[config.mk]
export PLATFORM = asap7
export DESIGN_NAME = guess_entry
export DESIGN_NICKNAME = d
export VERILOG_FILES = /design/src/rtl/hangman_pkg.sv /design/src/rtl/key_debouncer.sv /design/src/rtl/guess_entry.sv
export SDC_FILE = /design/constraint.sdc
export NUM_CORES = 1
export LEC_CHECK = 0
export BUFFER_PORTS_ARGS = -buffer_cell BUFx2_ASAP7_75t_R
export CAP_MARGIN = 20
export CORE_ASPECT_RATIO = 2
export CORE_MARGIN = 1
export CORE_UTILIZATION = 30
export CORNER = BC
export DETAILED_ROUTE_END_ITERATION = 10
export SYNTH_ARGS = -nofsm -noshare
export SYNTH_HDL_FRONTEND = slang
export SYNTH_HIERARCHICAL = 1
export SYNTH_MINIMUM_KEEP_SIZE = 0
export SYNTH_SLANG_ARGS = --single-unit
[constraint.sdc]
# times in ps, capacitances in fF
create_clock -name clk -period 260 [get_ports clk]
set_input_delay 13 -clock clk [delete_from_list [all_inputs] [get_ports clk]]
set_output_delay 13 -clock clk [all_outputs]
set_load 2 [all_outputs]
[src/rtl/hangman_pkg.sv]
// rtl/hangman_pkg.sv - shared letter codes and guess-entry FSM state type
package hangman_pkg;

  localparam logic [5:0] LETTER_A    = 6'h0A;
  localparam logic [5:0] LETTER_Z    = 6'h23;
  localparam logic [5:0] DASH        = 6'h00;
  localparam int         NUM_LETTERS = 26;

  typedef enum logic [2:0] {
    IDLE,
    PRESS_DB,
    CHECK,
    WAIT_REL,
    REL_DB
  } ge_state_e;

endpackage

[src/rtl/key_debouncer.sv]
// rtl/key_debouncer.sv - commit key synchroniser, press/release debounce FSM, one-cycle press event
module key_debouncer
  import hangman_pkg::*;
#(
  parameter int DEBOUNCE_CYCLES = 1000000
) (
  input  logic clk,
  input  logic resetn,
  input  logic key_n,
  input  logic clear,
  output logic press_evt,
  output logic busy
);

  localparam int            CW       = $clog2(DEBOUNCE_CYCLES);
  localparam logic [CW-1:0] CNT_LAST = CW'(DEBOUNCE_CYCLES - 1);

  logic          key_meta_q, key_s_q;
  ge_state_e     state_q, state_d;
  logic [CW-1:0] cnt_q, cnt_d;

  always_ff @(posedge clk or posedge resetn) begin
    if (resetn) begin
      key_meta_q <= 1'b1;
      key_s_q    <= 1'b1;
      state_q    <= IDLE;
      cnt_q      <= '0;
    end else begin
      key_meta_q <= key_n;
      key_s_q    <= key_meta_q;
      state_q    <= state_d;
      cnt_q      <= cnt_d;
    end
  end

  always_comb begin
    state_d = state_q;
    cnt_d   = cnt_q;
    unique case (state_q)
      IDLE: begin
        if (!key_s_q) begin
          state_d = PRESS_DB;
          cnt_d   = '0;
        end
      end
      PRESS_DB: begin
        if (key_s_q)                state_d = IDLE;
        else if (cnt_q == CNT_LAST) state_d = CHECK;
        else                        cnt_d   = cnt_q + CW'(1);
      end
      CHECK: state_d = WAIT_REL;
      WAIT_REL: begin
        if (key_s_q) begin
          state_d = REL_DB;
          cnt_d   = '0;
        end
      end
      REL_DB: begin
        if (!key_s_q)               state_d = WAIT_REL;
        else if (cnt_q == CNT_LAST) state_d = IDLE;
        else                        cnt_d   = cnt_q + CW'(1);
      end
      default: state_d = IDLE;
    endcase
    // A key still held through clear must be released before it can count again
    if (clear) begin
      state_d = key_s_q ? IDLE : WAIT_REL;
      cnt_d   = '0;
    end
  end

  assign press_evt = (state_q == CHECK) && !clear;
  assign busy      = (state_q != IDLE);

endmodule

[src/rtl/guess_entry.sv]
// rtl/guess_entry.sv - hangman guess front-end; GUESS_ENTRY_DUP_FILTER_EN enables the repeat-letter filter
module guess_entry
  import hangman_pkg::*;
#(
  parameter int         DEBOUNCE_CYCLES = 1000000,
  parameter logic [5:0] CODE_MIN        = LETTER_A,
  parameter logic [5:0] CODE_MAX        = LETTER_Z
) (
  input  logic                   clk,
  input  logic                   resetn,
  input  logic [5:0]             sw_code,
  input  logic                   key_n,
  input  logic                   clear,
  output logic [5:0]             guess_code,
  output logic                   guess_strobe,
  output logic                   reject_range,
  output logic                   reject_dup,
  output logic [NUM_LETTERS-1:0] guessed_map,
  output logic                   busy
);

  logic       press_evt;
  logic [5:0] code_meta_q, code_s_q;
  logic [5:0] code_q, code_d;
  logic       strobe_q, strobe_d;
  logic       range_q, range_d;
  logic       in_range;
  logic       is_dup;

  key_debouncer #(
    .DEBOUNCE_CYCLES(DEBOUNCE_CYCLES)
  ) u_key_debouncer (
    .clk      (clk),
    .resetn   (resetn),
    .key_n    (key_n),
    .clear    (clear),
    .press_evt(press_evt),
    .busy     (busy)
  );

  assign in_range = (code_s_q >= CODE_MIN) && (code_s_q <= CODE_MAX);

`ifdef GUESS_ENTRY_DUP_FILTER_EN
  localparam logic [NUM_LETTERS-1:0] MAP_ONE = {{(NUM_LETTERS-1){1'b0}}, 1'b1};

  logic [NUM_LETTERS-1:0] map_q, map_d, map_mask;
  logic [5:0]             map_idx;
  logic                   dup_q, dup_d;

  // Index only meaningful when in range; out-of-range codes never reach the map
  assign map_idx  = code_s_q - CODE_MIN;
  assign map_mask = MAP_ONE << map_idx;
  assign is_dup   = |(map_q & map_mask);
`else
  assign is_dup = 1'b0;
`endif

  always_ff @(posedge clk or posedge resetn) begin
    if (resetn) begin
      code_meta_q <= '0;
      code_s_q    <= '0;
      code_q      <= DASH;
      strobe_q    <= 1'b0;
      range_q     <= 1'b0;
`ifdef GUESS_ENTRY_DUP_FILTER_EN
      map_q       <= '0;
      dup_q       <= 1'b0;
`endif
    end else begin
      code_meta_q <= sw_code;
      code_s_q    <= code_meta_q;
      code_q      <= code_d;
      strobe_q    <= strobe_d;
      range_q     <= range_d;
`ifdef GUESS_ENTRY_DUP_FILTER_EN
      map_q       <= map_d;
      dup_q       <= dup_d;
`endif
    end
  end

  always_comb begin
    code_d   = code_q;
    strobe_d = 1'b0;
    range_d  = 1'b0;
`ifdef GUESS_ENTRY_DUP_FILTER_EN
    map_d    = map_q;
    dup_d    = 1'b0;
`endif
    if (clear) begin
      code_d = DASH;
`ifdef GUESS_ENTRY_DUP_FILTER_EN
      map_d  = '0;
`endif
    end else if (press_evt) begin
      if (!in_range) begin
        range_d = 1'b1;
      end else if (is_dup) begin
`ifdef GUESS_ENTRY_DUP_FILTER_EN
        dup_d = 1'b1;
`endif
      end else begin
        strobe_d = 1'b1;
        code_d   = code_s_q;
`ifdef GUESS_ENTRY_DUP_FILTER_EN
        map_d    = map_q | map_mask;
`endif
      end
    end
  end

  assign guess_code   = code_q;
  assign guess_strobe = strobe_q;
  assign reject_range = range_q;
`ifdef GUESS_ENTRY_DUP_FILTER_EN
  assign reject_dup   = dup_q;
  assign guessed_map  = map_q;
`else
  assign reject_dup   = 1'b0;
  assign guessed_map  = '0;
`endif

endmodule

Word level (Yosys, flattened, before mapping)
Cells that the tools add are included.
- bits of input ports: 10
- register bits after elaboration: 45
- word-level logic and storage cells: 59
- output and inout bits: 36
- multiplexer cells: 25
- add/sub/neg operators: 1
- magnitude comparators: 2
- equal/unequal tests: 11
- reductions and logical operators: 11
- operators with widths (cell ; count):
    20-bit two-way mux ; 6
    20-bit one-hot mux with 4 select lines ; 1
    3-bit two-way mux ; 7
    20-bit by 1-bit adder with 20-bit output (second input constant) ; 1
    20-bit equality test (second input constant) ; 1
    6-bit two-way mux ; 3
    3-bit one-hot mux with 5 select lines ; 1
    3-bit by 2-bit equality test with 1-bit output (second input constant) ; 2
    6-bit by 4-bit >= comparator with 1-bit output (second input constant) ; 1
    6-bit <= comparator (second input constant) ; 1
    1-bit two-way mux ; 6
    3-bit by 2-bit != test with 1-bit output (second input constant) ; 2
    3-bit != test (second input constant) ; 2
    5-bit AND reduction ; 1
    5-bit nonzero test ; 1
    4-bit by 2-bit != test with 1-bit output (second input constant) ; 1
    4-bit != test (second input constant) ; 1
    4-bit AND reduction ; 1
    2-bit nonzero test ; 2
    3-bit by 1-bit equality test with 1-bit output (second input constant) ; 1
    3-bit equality test (second input constant) ; 1
    3-bit logical NOT ; 1
    3-bit nonzero test ; 1
    1-bit logical AND ; 2
    3 further kinds ; 3

Longest topological paths before layout
- depth after elaboration: 5
- depth in mapped cells: 7
- gate-level depth less buffers: 6

Modules after synthesis
The synthesis kept the hierarchy.
- by module, submodules not included (module ; cells each ; instances ; area an instance (µm²)):
    key_debouncer ; 197 ; 1 ; 25.865
    guess_entry ; 94 ; 1 ; 13.968

Worst setup path before layout
No wires, ideal clock.
- path type: reg2reg
- from: register u_key_debouncer.cnt_q[1]
- to: register u_key_debouncer.cnt_q[12]
- buffers on the path: 2
- arrival: 227.3 ps
- setup slack: 27.5 ps
- period minus slack after synthesis: 232.5 ps
- stages on the path, launching flop included: 8
- library setup time: 5.3 ps
- data required time: 254.7 ps
- cells stage by stage: DFFASRHQNx1 OR5x1 BUFx6f OR3x2 OR4x2 BUFx6f OA211x2 AO21x2
- longest elaborated chain between the ends: 5
- elaborated cells on any way between the ends: 7
- classes of those cells: add/sub (1); eq/ne (1); mux (5)
- ends and longest elaborated chain (item ; line ; source):
    start: declaration ; key_debouncer.sv:20 ; logic [CW-1:0] cnt_q, cnt_d;
    start signal: assignment ; key_debouncer.sv:32 ; cnt_q <= cnt_d;
    20-bit by 1-bit adder with 20-bit output or 20-bit equality test (tied branches) ; n/a ;
    20-bit two-way mux * ; key_debouncer.sv:48, key_debouncer.sv:60 ;
    20-bit two-way mux (on tied branches) ; key_debouncer.sv:59, key_debouncer.sv:47 ;
    20-bit one-hot mux with 4 select lines * ; key_debouncer.sv:39 ; unique case (state_q)
    20-bit two-way mux * ; key_debouncer.sv:66 ; if (clear) begin
Every way passes the cells marked *; elsewhere a longest branch is shown, timed or not. The select of a mux whose other input is x is not followed.
A chain may end at the register's enable or synchronous reset.

Final worst setup path
- from: register u_key_debouncer.cnt_q[3]
- to: register u_key_debouncer.state_q[1]
- longest elaborated chain between the ends: 3
- elaborated cells on any way between the ends: 4
- classes of those cells: eq/ne (3); reduce/logical (1)
- ends and longest elaborated chain (item ; line ; source):
    20-bit equality test * ; key_debouncer.sv:48, key_debouncer.sv:60 ;
    4-bit != test (no line) or 4-bit by 2-bit != test with 1-bit output (tied branches) ; n/a ;
    4-bit AND reduction (no line) * ; n/a ;
    end signal: assignment ; key_debouncer.sv:31 ; state_q <= state_d;
    end: declaration ; key_debouncer.sv:19 ; ge_state_e state_q, state_d;
Every way passes the cells marked *; elsewhere a longest branch is shown, timed or not.

==> results.md <==
* Status: complete, no violations
* Xor/xnor share of the synthesized area at 0.403%
* Gr busiest metal: M2
* Wl on M2 at 290 um
* Crit end category: register
* Sequential share of the synthesized area at 42.8%
* Slew headroom at 61.8%
* Startpoint types: register
* Clk sinks at 45
* Synth-to-layout area growth at 21.0%
* WL/cell at 1.51 um
* Setup total negative slack at 0 ps
* Design area at 48.2 um^2
* Syn avg cell area at 0.137 um^2
* Routed WL at 761 um
* Core area at 131 um^2
* Die X-Extent at 10.1 um
* Commonest cells after routing, fill and taps aside: INVx1 (49), DFFASRHQNx1 (45), TIEHIx1 (45)
* IO Port Bufs at 18
* GRT Util Overall at 5.03%
* Row cnt at 60
* Nets at between 300 and 400
* DRT Pass-1 Iters at 3
* Die area at 186 um^2
* Crit share post-route at between 90% and 100%
* Largest family of logic cells by synthesized area: simple AND/OR/NAND/NOR gates
* P per Cell Area at 9530 mW/mm^2
* Global route overflow at 0
* Worst VDD drop at 2.55 mV
* Worst-path maximum fanout at 11
* Worst path cell trace: OR5x1 -> BUFx3 -> OR5x1 -> NAND2x1 -> AO221x1
* Via Count at between 2,000 and 3,000
* Worst skew pair latency at around 44 ps
* Maximum clock path buffer count at 2
* CTS clk-pin slew, worst paths at 21 ps
* Share of cells above drive strength 1 at 29.5%
* M3 wire length at 381 um
* Compound-Gate Fraction of Synth Area at 18.2%
* CP arrival at 267 ps
* M4 Track Usage GR at ~1.4%
* Placed cells at approximately 470
* Critical path's most frequent cell: OR5x1
* Synth Instances at 291
* Final setup violation count at 0
* Placed cell area at 45.5 um^2
* H-tree Lvls at 2
* Root buf cell: BUFx4
* Final Hold Viols at 0
* Multi-input gate area at 17.1 um^2
* Final Critical Period at 236 ps
* WHS at around 2.1 ps
* Grt M2 use at 11.9%
* RSZ-0062 raised after global routing: no
* Slew at the pin with the worst max-slew slack at ~120 ps
* Initial DRC count at 87
* Maximum capacitance violations at 0
* Chip height at 18.3 um
* Post-Layout Cell Count at 503
* Vias in the first global route at 2,550
* Residual DRC count at 0
* Global-route wire length before repair at 1.21 mm
* Area fraction in and, or, nand and nor cells after synthesis at 24.3%
* CTS tree: built
* Worst Clk Skew at 2.97 ps
* Crit Path Class: reg -> reg
* Slew Viols, Final at 0
* M3 Usage GRT at under 10%
* Ys Warns at 33
* Required time worst endpoint at ~290 ps
* Largest net degree at the start of global routing at 26
* Crit path max-delay cell type: DFFASRHQNx1
* Gpl congestion at 0.550
* Crit path max-delay family: simple AND/OR/NAND/NOR gates
* Filler cells at 658
* WL M4 at 63 um
* Worst min path class: in -> reg
* N_diodes at 0
* # IOs at between 40 and 50
* Lkg Pwr at 0.0212 uW
* Post-CTS Resized at 0
* HPWL Detailed at 546 um
* Synthesized area at 39.8 um^2
* Worst stage delay on the critical path at around 53 ps
* CTS Buf Count at 5
* Initial Util at 30.4%
* FF+latch count, synth at 45
* Cell variety after synth at 37
* Register Area at 17.1 um^2
* Adder-Cell Fraction of Synth Area at 0%
* Vias per cell at 5.75
* Antenna Nets Post-Route at 0
* Buf+Inv Stages, Crit Path at 1
* Max Freq at 4.23 GHz
* Most common cell after layout, fill and taps aside: INVx1
## what timing repair did
| item | 4_1_cts | 5_1_grt |
|---|---|---|
| hold endpoints to repair | 55 | 3 |
| setup buffers | 0 | 0 |
| hold buffers | 23 | 3 |
## final cells by class
type	count	area share, %
inverters	49	4.45
well taps	120	7.26
flip-flops and latches	45	35.4
multi-input cells	151	35.5
tie cells	72	6.53
clock inverters	3	0.544
repair buffers	58	9.31
clock buffers	5	1.06
## cells in the mapped netlist, drive strengths merged
master | count | share of area, %
AND2 | 6 | 1.3
AND3 | 14 | 3.1
AND4 | 8 | 2.1
AND5 | 3 | 0.88
AO21 | 8 | 1.9
AO211 | 1 | 0.59
AO22 | 2 | 0.66
AO221 | 1 | 0.37
AO32 | 2 | 0.59
AOI21 | 1 | 0.29
AOI211 | 5 | 2.2
AOI221 | 1 | 0.51
BUF | 43 | 8.5
DFFASRHQN | 45 | 43
INV | 49 | 5.4
NAND2 | 11 | 2.4
NAND3 | 3 | 2.2
NOR2 | 4 | 0.88
NOR3 | 2 | 0.81
OA21 | 4 | 1.0
OA211 | 14 | 4.1
OA22 | 2 | 0.73
OAI21 | 3 | 0.88
OAI22 | 12 | 4.4
OR2 | 6 | 1.3
OR3 | 14 | 3.1
OR4 | 18 | 4.8
OR5 | 5 | 1.5
TIEHI | 2 | 0.22
TIELO | 1 | 0.11
XNOR2 | 1 | 0.40
## kinds of logic (layout without fill, tap and decap cells)
family                 Yosys count  after routing
AO/OA/AOI/OAI                   56             56
XOR/XNOR                         1              1
buffers and inverters           92            115
flip-flops                      45             45
other                            3             72
AND/OR/NAND/NOR                 94             94
## worst register-to-register path, delay by kind of cell (launching register included)
family | cells | stage delay (ps)
flip-flops | 1 | 53
AO/OA/AOI/OAI | 1 | 29
buffers and inverters | 1 | 20
AND/OR/NAND/NOR | 3 | 122
## metal layers
| layer | vias up | share of wire [%] |
|---|---|---|
| M2 | 1568 | 38 |
| M6 | 0 | 0 |
| M7 | - | 0 |
| M5 | 0 | 3.3 |
| M3 | 187 | 50 |
| M1 | 1093 | - |
| M4 | 46 | 8.3 |
## registers in the layout, indices dropped and copies added, names as in the netlist
| register | flops |
|---|---|
| guess_strobe | 1 |
| u_key_debouncer/key_s_q | 1 |
| u_key_debouncer/key_meta_q | 1 |
| guess_code | 6 |
| u_key_debouncer/cnt_q | 20 |
| code_s_q | 6 |
| u_key_debouncer/state_q | 3 |
| code_meta_q | 6 |
| reject_range | 1 |
## path summary, 6_finish.rpt
| check | startpoint | endpoint | slack, ps | cells after the start |
|---|---|---|---|---|
| worst max register to register | u_key_debouncer/cnt_q[3]$_DFFE_PP0P_ | u_key_debouncer/state_q[1]$_DFFE_PP0P_ | 24 | 5 |
| worst min-delay path | sw_code[5] | code_meta_q[5]$_DFF_PP0_ | 2 | 4 |
| worst max-delay path | u_key_debouncer/cnt_q[3]$_DFFE_PP0P_ | u_key_debouncer/state_q[1]$_DFFE_PP0P_ | 24 | 5 |
| max in group asynchronous | resetn | u_key_debouncer/key_s_q$_DFF_PP1_ | 225 | 4 |
| min in group asynchronous | resetn | u_key_debouncer/cnt_q[0]$_DFFE_PP0P_ | 2 | 4 |
| worst min register to register | code_meta_q[0]$_DFF_PP0_ | code_s_q[0]$_DFF_PP0_ | 30 | 1 |
## power by group
| part | switching (uW) | internal (uW) |
|---|---|---|
| clock | 93.2 | 54.1 |
| combinational | 74.9 | 53.3 |
| sequential | 6.28 | 178 |
| total | 174 | 285 |
## stage by stage
| stage | setup slack [ps] | utilization, % | total power (uW) |
|---|---|---|---|
| 6_report | 23.5 | 36.7 | 460 |
| 5_1_grt | 17.5 | 36.7 | 477 |
| 4_1_cts | 24.6 | 36.6 | 461 |
| 3_5_place_dp | 28.1 | 34.7 | 308 |
| 3_3_place_gp | 31.9 | 34.7 | 308 |
| 2_1_floorplan | 27.5 | - | 297 |
Note: power is estimated with default switching activity, not from simulation.
